**config.mk**
```make
export PLATFORM = ihp-sg13g2
export DESIGN_NAME = hazard_stall_ctrl_flat
export DESIGN_NICKNAME = d
export VERILOG_FILES = /design/src/rtl/hazard_stall_ctrl_if.sv /design/src/rtl/hazard_stall_ctrl.sv /design/src/flat_wrapper.sv
export SDC_FILE = /design/constraint.sdc
export NUM_CORES = 1
export LEC_CHECK = 0
export BUFFER_PORTS_ARGS = -buffer_cell sg13g2_buf_2
export CAP_MARGIN = 20
export CORE_MARGIN = 17
export CORE_UTILIZATION = 40
export CTS_CLUSTER_SIZE = 4
export DETAILED_ROUTE_END_ITERATION = 10
export PLACE_DENSITY_LB_ADDON = 0.12
export SYNTH_ARGS = -nofsm -noshare
export SYNTH_HDL_FRONTEND = slang
export SYNTH_SLANG_ARGS = --single-unit
```
**constraint.sdc**
```tcl
create_clock -name clk -period 1.6 [get_ports clk]
set_input_delay 0.24 -clock clk [delete_from_list [all_inputs] [get_ports clk]]
set_output_delay 0.24 -clock clk [all_outputs]
set_load 0.1 [all_outputs]
```
**src/rtl/hazard_stall_ctrl_if.sv**
```systemverilog
// Pipeline control bundle between the LC-3b pipe datapath and hazard_stall_ctrl.
// Carries the cache handshakes, the ID/EX register-hazard fields and the redirect pulse.
// It also carries the stall/bubble/flush qualifiers, the debug state and the counters.
//   master : pipeline side, drives requests and hazard fields, observes qualifiers
//   slave  : controller side, observes requests, drives qualifiers and counters
interface hazard_stall_ctrl_if #(
  parameter int unsigned CNT_WIDTH = 16
);
  localparam int unsigned REG_W = 3;

  logic                 imem_read;
  logic                 imem_resp;
  logic                 dmem_read;
  logic                 dmem_write;
  logic                 dmem_resp;
  logic [REG_W-1:0]     id_sr1;
  logic [REG_W-1:0]     id_sr2;
  logic                 id_uses_sr1;
  logic                 id_uses_sr2;
  logic [REG_W-1:0]     ex_dest;
  logic                 ex_is_load;
  logic                 ex_regwrite;
  logic                 redirect;

  logic                 stall_pipeline;
  logic                 stall_if_id;
  logic                 bubble_id_ex;
  logic                 flush_if_id;
  logic                 flush_id_ex;
  logic                 flush_ex_mem;
  logic [1:0]           state_out;
  logic [CNT_WIDTH-1:0] stall_cycles;
  logic [CNT_WIDTH-1:0] bubble_count;
  logic [CNT_WIDTH-1:0] flush_count;

  modport master (
    output imem_read, imem_resp, dmem_read, dmem_write, dmem_resp,
           id_sr1, id_sr2, id_uses_sr1, id_uses_sr2,
           ex_dest, ex_is_load, ex_regwrite, redirect,
    input  stall_pipeline, stall_if_id, bubble_id_ex,
           flush_if_id, flush_id_ex, flush_ex_mem,
           state_out, stall_cycles, bubble_count, flush_count
  );

  modport slave (
    input  imem_read, imem_resp, dmem_read, dmem_write, dmem_resp,
           id_sr1, id_sr2, id_uses_sr1, id_uses_sr2,
           ex_dest, ex_is_load, ex_regwrite, redirect,
    output stall_pipeline, stall_if_id, bubble_id_ex,
           flush_if_id, flush_id_ex, flush_ex_mem,
           state_out, stall_cycles, bubble_count, flush_count
  );
endinterface

```
**src/rtl/hazard_stall_ctrl.sv**
```systemverilog
// Central stall/bubble/flush controller for the 5-stage LC-3b pipe.
// It holds a taken redirect across memory stalls and keeps saturating performance counters.
//   clk   : clock
//   reset : synchronous, active-high; forces all outputs to 0 while asserted
//   bus   : hazard_stall_ctrl_if.slave (cache handshakes, hazard fields, qualifiers, counters)
// Qualifiers are combinational from the current state and the inputs.
// Priority is memory stall, then flush, then load-use bubble.
module hazard_stall_ctrl #(
  parameter int unsigned CNT_WIDTH = 16
) (
  input  logic                clk,
  input  logic                reset,
  hazard_stall_ctrl_if.slave  bus
);

  typedef enum logic [1:0] {
    ST_RUN        = 2'd0,
    ST_MEM_WAIT   = 2'd1,
    ST_FLUSH_PEND = 2'd2,
    ST_ILLEGAL    = 2'd3
  } state_t;

  state_t               r_state;
  state_t               w_next_state;

  logic                 w_mem_busy;
  logic                 w_sr1_hit;
  logic                 w_sr2_hit;
  logic                 w_lu_hazard;

  logic                 w_stall_pipeline;
  logic                 w_stall_if_id;
  logic                 w_bubble;
  logic                 w_flush;

  logic [CNT_WIDTH-1:0] r_stall_cycles;
  logic [CNT_WIDTH-1:0] r_bubble_count;
  logic [CNT_WIDTH-1:0] r_flush_count;

  // Saturating +1
  function automatic logic [CNT_WIDTH-1:0] sat_inc(input logic [CNT_WIDTH-1:0] val);
    sat_inc = (val == {CNT_WIDTH{1'b1}}) ? val : val + CNT_WIDTH'(1);
  endfunction

  // Outstanding cache request with no response this cycle
  assign w_mem_busy = (bus.imem_read & ~bus.imem_resp) |
                      ((bus.dmem_read | bus.dmem_write) & ~bus.dmem_resp);

  // Plain 3-bit compares; R0 is a real hazard target
  assign w_sr1_hit   = bus.id_uses_sr1 & (bus.id_sr1 == bus.ex_dest);
  assign w_sr2_hit   = bus.id_uses_sr2 & (bus.id_sr2 == bus.ex_dest);
  assign w_lu_hazard = bus.ex_is_load & bus.ex_regwrite & (w_sr1_hit | w_sr2_hit);

  // State register; the pending flush lives in ST_FLUSH_PEND, so reset drops it
  always_ff @(posedge clk) begin
    if (reset) begin
      r_state <= ST_RUN;
    end else begin
      r_state <= w_next_state;
    end
  end

  // Next-state and qualifier decode
  always_comb begin
    w_next_state     = r_state;
    w_stall_pipeline = 1'b0;
    w_stall_if_id    = 1'b0;
    w_bubble         = 1'b0;
    w_flush          = 1'b0;

    if (!reset) begin
      unique case (r_state)
        // MEM_WAIT falls back to RUN rules in its first free cycle, so both share a decode
        ST_RUN, ST_MEM_WAIT: begin
          w_stall_pipeline = w_mem_busy;
          if (w_mem_busy) begin
            w_next_state = bus.redirect ? ST_FLUSH_PEND : ST_MEM_WAIT;
          end else begin
            w_next_state = ST_RUN;
            if (bus.redirect) begin
              w_flush = 1'b1;
            end else if (w_lu_hazard) begin
              w_stall_if_id = 1'b1;
              w_bubble      = 1'b1;
            end
          end
        end
        // Redirect pulses while waiting merge into the one pending flush
        ST_FLUSH_PEND: begin
          w_stall_pipeline = w_mem_busy;
          if (!w_mem_busy) begin
            w_flush      = 1'b1;
            w_next_state = ST_RUN;
          end
        end
        default: begin
          w_next_state = ST_RUN;
        end
      endcase
    end
  end

  // Performance counters
  always_ff @(posedge clk) begin
    if (reset) begin
      r_stall_cycles <= '0;
      r_bubble_count <= '0;
      r_flush_count  <= '0;
    end else begin
      if (w_stall_pipeline) r_stall_cycles <= sat_inc(r_stall_cycles);
      if (w_bubble)         r_bubble_count <= sat_inc(r_bubble_count);
      if (w_flush)          r_flush_count  <= sat_inc(r_flush_count);
    end
  end

  assign bus.stall_pipeline = w_stall_pipeline;
  assign bus.stall_if_id    = w_stall_if_id;
  assign bus.bubble_id_ex   = w_bubble;
  assign bus.flush_if_id    = w_flush;
  assign bus.flush_id_ex    = w_flush;
  assign bus.flush_ex_mem   = w_flush;
  assign bus.state_out      = reset ? 2'd0 : r_state;
  assign bus.stall_cycles   = reset ? '0 : r_stall_cycles;
  assign bus.bubble_count   = reset ? '0 : r_bubble_count;
  assign bus.flush_count    = reset ? '0 : r_flush_count;

endmodule

```
**src/flat_wrapper.sv**
```systemverilog
// flat-port wrapper written by rule: the top's interface ports become plain ports
module hazard_stall_ctrl_flat 
#(
  parameter int unsigned CNT_WIDTH = 16
)
  (clk, reset, bus_imem_read, bus_imem_resp, bus_dmem_read, bus_dmem_write, bus_dmem_resp, bus_id_sr1, bus_id_sr2, bus_id_uses_sr1, bus_id_uses_sr2, bus_ex_dest, bus_ex_is_load, bus_ex_regwrite, bus_redirect, bus_stall_pipeline, bus_stall_if_id, bus_bubble_id_ex, bus_flush_if_id, bus_flush_id_ex, bus_flush_ex_mem, bus_state_out, bus_stall_cycles, bus_bubble_count, bus_flush_count);
  hazard_stall_ctrl_if #(.CNT_WIDTH(CNT_WIDTH)) bus_i ();
  input  logic clk;
  input  logic reset;
  input wire logic [$bits(bus_i.imem_read)-1:0] bus_imem_read;
  input wire logic [$bits(bus_i.imem_resp)-1:0] bus_imem_resp;
  input wire logic [$bits(bus_i.dmem_read)-1:0] bus_dmem_read;
  input wire logic [$bits(bus_i.dmem_write)-1:0] bus_dmem_write;
  input wire logic [$bits(bus_i.dmem_resp)-1:0] bus_dmem_resp;
  input wire logic [$bits(bus_i.id_sr1)-1:0] bus_id_sr1;
  input wire logic [$bits(bus_i.id_sr2)-1:0] bus_id_sr2;
  input wire logic [$bits(bus_i.id_uses_sr1)-1:0] bus_id_uses_sr1;
  input wire logic [$bits(bus_i.id_uses_sr2)-1:0] bus_id_uses_sr2;
  input wire logic [$bits(bus_i.ex_dest)-1:0] bus_ex_dest;
  input wire logic [$bits(bus_i.ex_is_load)-1:0] bus_ex_is_load;
  input wire logic [$bits(bus_i.ex_regwrite)-1:0] bus_ex_regwrite;
  input wire logic [$bits(bus_i.redirect)-1:0] bus_redirect;
  output wire logic [$bits(bus_i.stall_pipeline)-1:0] bus_stall_pipeline;
  output wire logic [$bits(bus_i.stall_if_id)-1:0] bus_stall_if_id;
  output wire logic [$bits(bus_i.bubble_id_ex)-1:0] bus_bubble_id_ex;
  output wire logic [$bits(bus_i.flush_if_id)-1:0] bus_flush_if_id;
  output wire logic [$bits(bus_i.flush_id_ex)-1:0] bus_flush_id_ex;
  output wire logic [$bits(bus_i.flush_ex_mem)-1:0] bus_flush_ex_mem;
  output wire logic [$bits(bus_i.state_out)-1:0] bus_state_out;
  output wire logic [$bits(bus_i.stall_cycles)-1:0] bus_stall_cycles;
  output wire logic [$bits(bus_i.bubble_count)-1:0] bus_bubble_count;
  output wire logic [$bits(bus_i.flush_count)-1:0] bus_flush_count;
  assign bus_i.imem_read = bus_imem_read;
  assign bus_i.imem_resp = bus_imem_resp;
  assign bus_i.dmem_read = bus_dmem_read;
  assign bus_i.dmem_write = bus_dmem_write;
  assign bus_i.dmem_resp = bus_dmem_resp;
  assign bus_i.id_sr1 = bus_id_sr1;
  assign bus_i.id_sr2 = bus_id_sr2;
  assign bus_i.id_uses_sr1 = bus_id_uses_sr1;
  assign bus_i.id_uses_sr2 = bus_id_uses_sr2;
  assign bus_i.ex_dest = bus_ex_dest;
  assign bus_i.ex_is_load = bus_ex_is_load;
  assign bus_i.ex_regwrite = bus_ex_regwrite;
  assign bus_i.redirect = bus_redirect;
  assign bus_stall_pipeline = bus_i.stall_pipeline;
  assign bus_stall_if_id = bus_i.stall_if_id;
  assign bus_bubble_id_ex = bus_i.bubble_id_ex;
  assign bus_flush_if_id = bus_i.flush_if_id;
  assign bus_flush_id_ex = bus_i.flush_id_ex;
  assign bus_flush_ex_mem = bus_i.flush_ex_mem;
  assign bus_state_out = bus_i.state_out;
  assign bus_stall_cycles = bus_i.stall_cycles;
  assign bus_bubble_count = bus_i.bubble_count;
  assign bus_flush_count = bus_i.flush_count;
  hazard_stall_ctrl #(.CNT_WIDTH(CNT_WIDTH)) u_core (.clk(clk), .reset(reset), .bus(bus_i));
endmodule
```
* Word level (Yosys, flattened, before mapping)
Index checks and enable logic that the tools add are counted.
** Cells by class
- Bitwise gates (word level) :: 14
- Multiplexer cells :: 20
- Reductions and logical operators :: 6
- Add/sub/neg operators :: 3
- Eq/ne operators :: 8
** Operators with widths (count)
- $add A16 B1 Y16 const B :: 3
- $eq A16 B16 Y1 const B :: 3
- $mux W16 :: 3
- $mux W1 :: 11
- $mux W2 :: 4
- $and A1 B1 Y1 :: 6
- $eq A3 B3 Y1 :: 2
- $reduce_and A2 Y1 :: 3
- $not A1 Y1 :: 5
- $pmux W2 S2 :: 1
- $or A1 B1 Y1 :: 3
- $reduce_or A3 Y1 :: 1
- $eq A2 B1 Y1 const B :: 1
- $eq A2 B2 Y1 const B :: 1
- $logic_not A2 Y1 :: 1
- $ne A2 B2 Y1 const B :: 1
- $pmux W1 S2 :: 1
- $reduce_or A2 Y1 :: 1
** Storage, ports and cells
- Bits in registers :: 50
- Logic and storage cells :: 55

* Longest topological paths before layout
Gate-level depths: netlist (run 1).
- Word-level depth :: 10
- Mapped depth :: 7

* Worst setup path before layout (run 1)
No wires, ideal clock.
- Path type :: input to output
- Start :: in reset
- End :: out bus_stall_if_id
- Required time :: 1.360 ns
- Path buffers :: 4
- Arrival time :: 1.917 ns
- Cell stages on the path :: 7
- Path slack :: -0.557 ns
- Path through :: buf_2 -> nor3_1 -> nand4_1 -> buf_2 -> buf_8 -> nor2_1 -> buf_1
** On the way
- Longest elaborated chain between the ends :: 1
** RTL lines
- start, declared :: RTL line flat_wrapper.sv:9 : input logic reset;
- $mux W1
- end, declared :: RTL line flat_wrapper.sv:24 : output wire logic [$bits(bus_i.stall_if_id)-1:0] bus_stall_if_id;
No other way between the ends.

* Worst setup path after layout (run 1)
- Start :: reg u_core.r_state[1]
- End :: out bus_flush_if_id
** On the way
- Longest elaborated chain between the ends :: 4
- Elaborated cells between the ends (all ways) :: 6
- Those cells by class :: 2 x eq/ne; 2 x mux; 2 x reduce/logical
** RTL lines
- start, declared :: RTL line hazard_stall_ctrl.sv:23 : state_t r_state;
- start signal, assigned :: RTL line hazard_stall_ctrl.sv:59 : r_state <= w_next_state;
- $eq A2 B1 Y1 or $logic_not A2 Y1 (tied branches) :: RTL line hazard_stall_ctrl.sv:72 : unique case (r_state)
- $reduce_or A2 Y1 :: RTL line hazard_stall_ctrl.sv:72
- $pmux W1 S2 (*) :: RTL line hazard_stall_ctrl.sv:72
- $mux W1 (*) :: RTL line hazard_stall_ctrl.sv:71 : if (!reset) begin
- end, declared :: RTL line flat_wrapper.sv:26 : output wire logic [$bits(bus_i.flush_if_id)-1:0] bus_flush_if_id;
Mark *: on every way between the ends. The rest lies on a longest branch, timed or not.

==> results of run 1 <==
## routing by layer
metal	routed length, um	vias to the layer above
Metal3	4390	28
Metal1	-	1486
Metal5	6	-
Metal4	68	2
Metal2	5650	1103
## placed cells by master (no fill, tap or decap), types with 6 or more instances in the layout
master    count
mux2_1       29
buf_1        23
tiehi        50
buf_4        10
nand3_1      16
xnor2_1       8
and4_1        8
nor2b_1      35
o21ai_1       6
dfrbpq_1     50
nor4_1       13
inv_1        30
nor2_1       46
a21oi_1      13
nor3_1       14
and2_1        6
buf_2        73
nand4_1      14
nand2_1      16
## metrics by stage
stage          setup TNS [ps]  area, um^2  std cells  hold slack, ps  utilization
4_1_cts                     0        6880        498             157        0.518
3_5_place_dp                0        6720        483             297        0.506
5_1_grt                     0        6900        498             155        0.519
3_3_place_gp                0        6720        483             296        0.506
6_report                    0        6900        498             180        0.519
2_1_floorplan            -107        5920        400             271            -
## final cells by class
type | count | area, um^2 | area share
multi-input combinational | 257 | 2760 | 0.401
clock buffer | 9 | 131 | 0.0189
clock inverter | 6 | 32.7 | 0.00474
sequential | 50 | 2450 | 0.355
inverter | 24 | 131 | 0.0189
timing repair buffer | 102 | 1030 | 0.149
tie | 50 | 363 | 0.0526
## sequential cells by signal, indices dropped and copies added (netlist names)
name and count:
u_core.r_stall_cycles 16, u_core.r_state 2, u_core.r_flush_count 16, u_core.r_bubble_count 16
## worst min path at each step
stage                                          to  slack [ps]  depth (start not counted)
after floorplan           u_core.r_flush_count[3]         270                          2
after global placement    u_core.r_flush_count[3]         300                          2
after detailed placement  u_core.r_flush_count[3]         300                          2
after CTS                 u_core.r_flush_count[3]         160                          2
after global routing      u_core.r_flush_count[3]         150                          2
final                     u_core.r_flush_count[3]         180                          2
## power breakdown
group | total (mW) | internal (mW) | switching (mW)
Sequential | 1.71 | 1.70 | 0.00630
Combinational | 0.193 | 0.0613 | 0.132
Clock | 0.503 | 0.219 | 0.284
Total | 2.40 | 1.98 | 0.422
## worst max-delay path: cells and delay by family (launching register included)
family | cells | cell delay [ps]
flip-flops | 1 | 230
buffers and inverters | 1 | 180
AND/OR/NAND/NOR | 2 | 380
AO/OA/AOI/OAI | 1 | 180
## timing repair
item,in CTS,in global routing
gates resized for setup,0,2
setup buffers,0,0
endpoints found under the hold margin,0,0
endpoints found under the setup margin,0,2
## cells by family after synthesis
group	count (synthesis)	synth area share
multiplexers	29	0.0948
AND/OR/NAND/NOR	195	0.334
flip-flops	50	0.441
AO/OA/AOI/OAI	25	0.0454
other	1	0.00131
buffers and inverters	43	0.0621
XOR/XNOR	8	0.0209
==> summary.txt, run 1 <==
H-tree depth: 3
Synth cell types: 34
final worst setup slack: 157 ps
Total Power: 2.40 mW
Remaining DRCs: 0
sequential fraction of the synthesis area: 0.441
status: complete, no violations
Period Utilization, post-route: 0.902
CP max stage delay: 260 ps
Final Critical Period: 1440 ps
worst setup path end: bus_flush_if_id
first-pass GRT wire length: 16400 um
#FFs+latches synth: 50
Fillers: 795
starting density of the core: 0.418
hold_sp: reset
Worst R2R Start: u_core.r_flush_count[3]
Metal3 track utilization from global routing: 0.0939
Num CTS Buffers: 9
Slew Viols, Final: 0
vias in the first global route: 2745
nature of the critical path endpoint: output pin
# Max-Cap Violations: 0
pre-CTS setup slack: 125 ps
Setup Viol. Count Final: 0
YS warnings: 1
Chip Width: 152 um
Synth area leaders: dfrbpq_1 44%, mux2_1 9.5%, nor2_1 6.3%, nor2b_1 5.7%, nand4_1 2.7%
relative slew slack: 0.882
Routability Congestion: 0.573
remaining antenna violation count after routing: 0
DR WL/cell: 20.3 um
max-fanout violation count: 0
RSZ-0062 raised after global routing: false
hold_buf cts: 0
final hold violation count: 0
critical path startpoint category: register
IO Port Bufs: 76
TritonCTS sink count: 50
crit path cell chain: nor2b_1, o21ai_1, nor2_2, buf_8
via-per-instance ratio: 5.26
area share of the largest cell type after synthesis: 0.441
post-synth top area cell: dfrbpq_1
Worst Setup SP: u_core.r_state[1]
worst-skew pair later-pin latency: 230 ps
Min-Delay Path Class: in -> reg
area grow syn2layout: 24.3%
first-pass detailed-route iteration total: 4
GRT Resource Usage Total: 0.0608
Reg-to-Reg End: u_core.r_flush_count[10]
I/O pins: 77
Worst R2R Setup Slack: 200 ps
Arr. time, crit path: 1200 ps
Worst-Margin Slew: 297 ps
Most Crowded Layer GR: Metal2
vias post-DR: 2619
GR Util Metal4: 0
P_leak: 423 nW
dominant cell by count in the synthesized netlist: dfrbpq_1
DR iter-0 viols: 119
die area: 23000 um^2
crit-path max FO: 7
Slowest cell on crit path: nor2_2
Syn Area/Cell: 15.8 um^2
clk buf depth: 2
Net count, final: 515
PD cells: 348 nW/um^2
Setup Skew: 4.16 ps
core area: 13300 um^2
Antenna diodes: 0
Critical Path RT: 1360 ps
Commonest cells post-synth: 50 x dfrbpq_1, 48 x nor2_1, 35 x nor2b_1
critical path type: reg -> out
Max Freq: 693 MHz
CTS tree: done
initial antenna violation count: 0
detailed-route wire length: 10100 um
CTS root buffer: buf_4
Max VDD drop: 4.56 mV
clk slew on worst S/H paths: 50 ps
grt total ovfl: 0
std cell rows: 30
Metal2 GRT Util: 0.157
proportion of layout cells with a drive suffix above 1: 0.207
Top FF cell, synth: dfrbpq_1
number of well taps: 0
Reg2Reg Depth: 6
die height: 152 um
largest net degree at the start of global routing: 9
post-DP HPWL: 8220 um
Cell Area, Synth: 5550 um^2
Cells after Synth: 351
Note: power is estimated with default switching activity, not from simulation.
==> run 2: changes to the inputs <==
--- a/config.mk
+++ b/config.mk
@@ -11,7 +11,7 @@
 export CORE_UTILIZATION = 40
 export CTS_CLUSTER_SIZE = 4
 export DETAILED_ROUTE_END_ITERATION = 10
-export PLACE_DENSITY_LB_ADDON = 0.12
+export PLACE_DENSITY_LB_ADDON = 0.25
 export SYNTH_ARGS = -nofsm -noshare
 export SYNTH_HDL_FRONTEND = slang
 export SYNTH_SLANG_ARGS = --single-unit
==> run 2 against run 1 <==
- final area grew 3.0%
- critical path type unchanged
- core utilization increased by 1.6 points
- sequential power about the same
- clock-buffer cell count stayed put
- largest power group unchanged
- register-to-register slack got worse by 20 ps
- clock skew grew 0.82 ps
==> summary.txt, run 2 (synthesis gave the netlist of run 1 again) <==
first-pass GRT wire length: 16900 um
clk buf depth: 2
status: complete, no violations
WHS: 225 ps
clk slew on worst S/H paths: 50 ps
P_leak: 420 nW
Max Freq: 676 MHz
DR WL/cell: 20.9 um
first-pass detailed-route iteration total: 4
Chip Width: 152 um
Num CTS Buffers: 9
hold_sp: reset
initial antenna violation count: 0
CTS root buffer: buf_4
core area: 13300 um^2
final hold violation count: 0
crit-path max FO: 8
Setup Skew: 4.99 ps
worst-skew pair later-pin latency: 230 ps
Max VDD drop: 3.31 mV
GRT Resource Usage Total: 0.0620
Setup Viol. Count Final: 0
Worst Setup SP: u_core.r_state[1]
I/O pins: 77
critical path startpoint category: register
area grow syn2layout: 28.0%
via-per-instance ratio: 5.41
largest net degree at the start of global routing: 9
Net count, final: 516
Period Utilization, post-route: 0.925
final worst setup slack: 121 ps
critical path type: reg -> out
hold_buf cts: 0
die height: 152 um
Arr. time, crit path: 1240 ps
max-fanout violation count: 0
DR iter-0 viols: 149
Total Power: 2.41 mW
Worst-Margin Slew: 277 ps
most frequent cells in the layout: 67 x buf_2, 50 x dfrbpq_1, 50 x tiehi
Worst R2R Start: u_core.r_flush_count[3]
RSZ-0062 raised after global routing: false
Antenna diodes: 0
remaining antenna violation count after routing: 0
Final Critical Period: 1480 ps
detailed-route wire length: 10400 um
starting density of the core: 0.418
CTS tree: done
grt total ovfl: 0
# Max-Cap Violations: 0
post-DP HPWL: 8450 um
Regs by FF count: u_core.r_bubble_count x16, u_core.r_flush_count x16, u_core.r_stall_cycles x16
die area: 23000 um^2
vias in the first global route: 2759
CTS resizes: 0
Slew Viols, Final: 0
Critical Path RT: 1360 ps
IO Port Bufs: 76
commonest non-fill, non-tap cell in the layout: buf_2
nature of the critical path endpoint: output pin
Routability Congestion: 0.555
Remaining DRCs: 0
Min-Delay Path Class: in -> reg
proportion of layout cells with a drive suffix above 1: 0.204
TritonCTS sink count: 50
vias post-DR: 2702
number of well taps: 0
relative slew slack: 0.889
std cell rows: 30
PD cells: 339 nW/um^2
pre-CTS setup slack: 101 ps
H-tree depth: 3
Post-CTS Setup Inserts: 0
==> run 2: layout make-up <==
class                      count  area, um^2
fill                         780        6180
multi-input combinational    257        2760
sequential                    50        2450
timing repair buffer         103        1240
tie                           50         363
clock buffer                   9         131
inverter                      24         131
clock inverter                 6        32.7
==> run 2: power breakdown <==
part           switching, mW  internal [mW]
combinational          0.133         0.0626
sequential           0.00697           1.70
clock                  0.287          0.219
total                  0.427           1.98
==> run 2: metrics by stage <==
| stage | cell area [um^2] | setup TNS (ps) | util | instances |
|---|---|---|---|---|
| 2_1_floorplan | 5920 | -107 | - | 400 |
| 3_3_place_gp | 6930 | 0 | 0.522 | 484 |
| 3_5_place_dp | 6930 | 0 | 0.522 | 484 |
| 4_1_cts | 7090 | 0 | 0.534 | 499 |
| 5_1_grt | 7110 | 0 | 0.535 | 499 |
| 6_report | 7110 | 0 | 0.535 | 499 |
==> run 2: worst max-delay path, stage by stage, from the launching register on <==
cell      delay, ps
dfrbpq_1        240
nor2b_1         130
o21ai_1         140
nor2_2          250
buf_4           250
==> run 2: path summary, 6_finish.rpt <==
path | end | slack, ps | depth (start not counted)
min | u_core.r_state[0] | 230 | 3
max reg2reg | u_core.r_flush_count[9] | 180 | 6
max | bus_flush_ex_mem | 120 | 4
min reg2reg | u_core.r_flush_count[3] | 310 | 2
==> run 2: routing by layer <==
metal   vias to the layer above  routed length, um  GRT usage
Metal4                        0                275   0.000393
Metal1                     1491                  -          -
Metal2                     1165               5530      0.160
Metal3                       46               4610     0.0959
Metal5                        -                  0          0
==> run 3: changes to the inputs <==
--- a/config.mk
+++ b/config.mk
@@ -11,6 +11,7 @@
 export CORE_UTILIZATION = 40
 export CTS_CLUSTER_SIZE = 4
 export DETAILED_ROUTE_END_ITERATION = 10
+export MAX_ROUTING_LAYER = Metal4
 export PLACE_DENSITY_LB_ADDON = 0.25
 export SYNTH_ARGS = -nofsm -noshare
 export SYNTH_HDL_FRONTEND = slang
==> constraint.sdc (replaced) <==
create_clock -name clk -period 1.8 [get_ports clk]
set_input_delay 0.27 -clock clk [delete_from_list [all_inputs] [get_ports clk]]
set_output_delay 0.27 -clock clk [all_outputs]
set_load 0.1 [all_outputs]
==> run 3 against run 2 <==
- clock skew rose by 0.65 ps
- register-to-register slack improved by 170 ps
- clock-buffer cell count did not move
- core utilization fell by 2.4 points
- power fell by 12%
- critical path type unchanged
- highest routed layer unchanged
==> summary.txt, run 3 (synthesis gave the netlist of run 1 again) <==
CTS root buffer: buf_4
Reg-to-Reg End: u_core.r_bubble_count[8]
std cell rows: 30
starting density of the core: 0.418
Pint: 1.75 mW
via-per-instance ratio: 5.38
DR iter-0 viols: 157
Chip Width: 152 um
Final Critical Period: 1580 ps
Final Util: 0.511
max-fanout violation count: 0
clk buf depth: 2
Setup Viol. Count Final: 0
IO Port Bufs: 76
Critical Path RT: 1530 ps
Num CTS Buffers: 9
Regs by FF count: u_core.r_bubble_count x16, u_core.r_flush_count x16, u_core.r_stall_cycles x16
Post-CTS Setup Inserts: 0
Reg2Reg Depth: 6
Logic pwr share: 0.076
Routability Congestion: 0.681
final hold violation count: 0
remaining antenna violation count after routing: 0
P_leak: 429 nW
die area: 23000 um^2
die height: 152 um
Worst R2R Setup Slack: 350 ps
Slew Viols, Final: 0
most frequent cells in the layout: 74 x buf_2, 50 x dfrbpq_1, 50 x tiehi
Worst R2R Start: u_core.r_state[1]
initial antenna violation count: 0
relative slew slack: 0.876
largest net degree at the start of global routing: 9
area grow syn2layout: 22.3%
Worst-Margin Slew: 310 ps
hold_buf cts: 0
Net count, final: 512
setup TNS: 0 ps
Max Freq: 634 MHz
H-tree depth: 3
Reg power frac: 0.715
worst-skew pair later-pin latency: 230 ps
# Max-Cap Violations: 0
TritonCTS sink count: 50
worst setup path end: bus_stall_if_id
grt total ovfl: 0
GRT Resource Usage Total: 0.0887
first-pass detailed-route iteration total: 4
I/O pins: 77
Setup Skew: 5.64 ps
clock power share: 0.209
crit-path max FO: 7
Period Utilization, post-route: 0.876
number of well taps: 0
CTS resizes: 0
critical path startpoint category: register
Min-Delay Path Class: in -> reg
Remaining DRCs: 0
Antenna diodes: 0
clk slew on worst S/H paths: 50 ps
RSZ-0062 raised after global routing: false
vias post-DR: 2664
nature of the critical path endpoint: output pin
detailed-route wire length: 10600 um
Sw Share: 0.174
post-DP HPWL: 8660 um
Arr. time, crit path: 1310 ps
critical path type: reg -> out
proportion of layout cells with a drive suffix above 1: 0.198
Max VDD drop: 3.21 mV
vias in the first global route: 2797
Worst Setup SP: u_core.r_state[1]
DR WL/cell: 21.3 um
NetSw: 0.369 mW
first-pass GRT wire length: 17400 um
PD cells: 313 nW/um^2
core area: 13300 um^2
status: complete, no violations
commonest non-fill, non-tap cell in the layout: buf_2
CTS tree: done
==> run 3: cell count changes in the layout (fill, tap and decap cells not counted) <==
cell	before	now
buf_1	25	23
nor3_2	4	3
buf_8	1	0
nor3_1	14	15
nor2_2	4	3
nor2_1	46	47
buf_4	10	9
buf_2	67	74
buf_16	9	2
==> run 3: how the worst min path moves through the flow <==
| stage | start | endpoint | slack, ps | cells after the start |
|---|---|---|---|---|
| floorplan | u_core.r_flush_count[3] | u_core.r_flush_count[3] | 270 | 2 |
| global placement | u_core.r_flush_count[3] | u_core.r_flush_count[3] | 300 | 2 |
| detailed placement | u_core.r_flush_count[3] | u_core.r_flush_count[3] | 300 | 2 |
| CTS | reset | u_core.r_flush_count[3] | 190 | 2 |
| global route | reset | u_core.r_flush_count[3] | 180 | 2 |
| finish | reset | u_core.r_flush_count[3] | 200 | 2 |
==> run 3: power by group through the flow <==
stage / clock network (mW) / registers, mW / logic [mW]
2_1_floorplan: 0 / 1.54 / 0.124
3_3_place_gp: 0 / 1.54 / 0.158
3_5_place_dp: 0 / 1.54 / 0.161
4_1_cts: 0.469 / 1.52 / 0.162
5_1_grt: 0.503 / 1.52 / 0.177
6_report: 0.443 / 1.52 / 0.161
==> run 3: critical path: stages, from the launching register on <==
cell	delay, ps
dfrbpq_1	210
nor3_1	190
nand4_1	180
buf_1	170
nor2_2	180
buf_16	140
==> run 3: per-layer routing <==
layer   wire, um  GRT usage  vias to the layer above
Metal1         -          -                     1486
Metal2      5860      0.167                     1148
Metal3      4500     0.0969                       30
Metal4       197          0                        0
Metal5         0          -                        -
==> run 3: area by class of cell <==
type / instances / area [um^2]
clock buffers: 9 / 131
clock inverters: 6 / 32.7
fillers: 801 / 6490
inverters: 24 / 131
multi-input cells: 257 / 2750
flip-flops and latches: 50 / 2450
tie cells: 50 / 363
repair buffers: 99 / 929
==> run 3: stage by stage <==
| step | hold WS [ps] | power (mW) | setup slack [ps] | cells | instance area (um^2) |
|---|---|---|---|---|---|
| after floorplan | 271 | 1.66 | 32.5 | 400 | 5910 |
| after global placement | 297 | 1.70 | 175 | 480 | 6620 |
| after detailed placement | 296 | 1.70 | 133 | 480 | 6620 |
| after CTS | 187 | 2.15 | 165 | 495 | 6790 |
| after global routing | 184 | 2.20 | 40.7 | 495 | 6790 |
| final | 204 | 2.12 | 223 | 495 | 6790 |
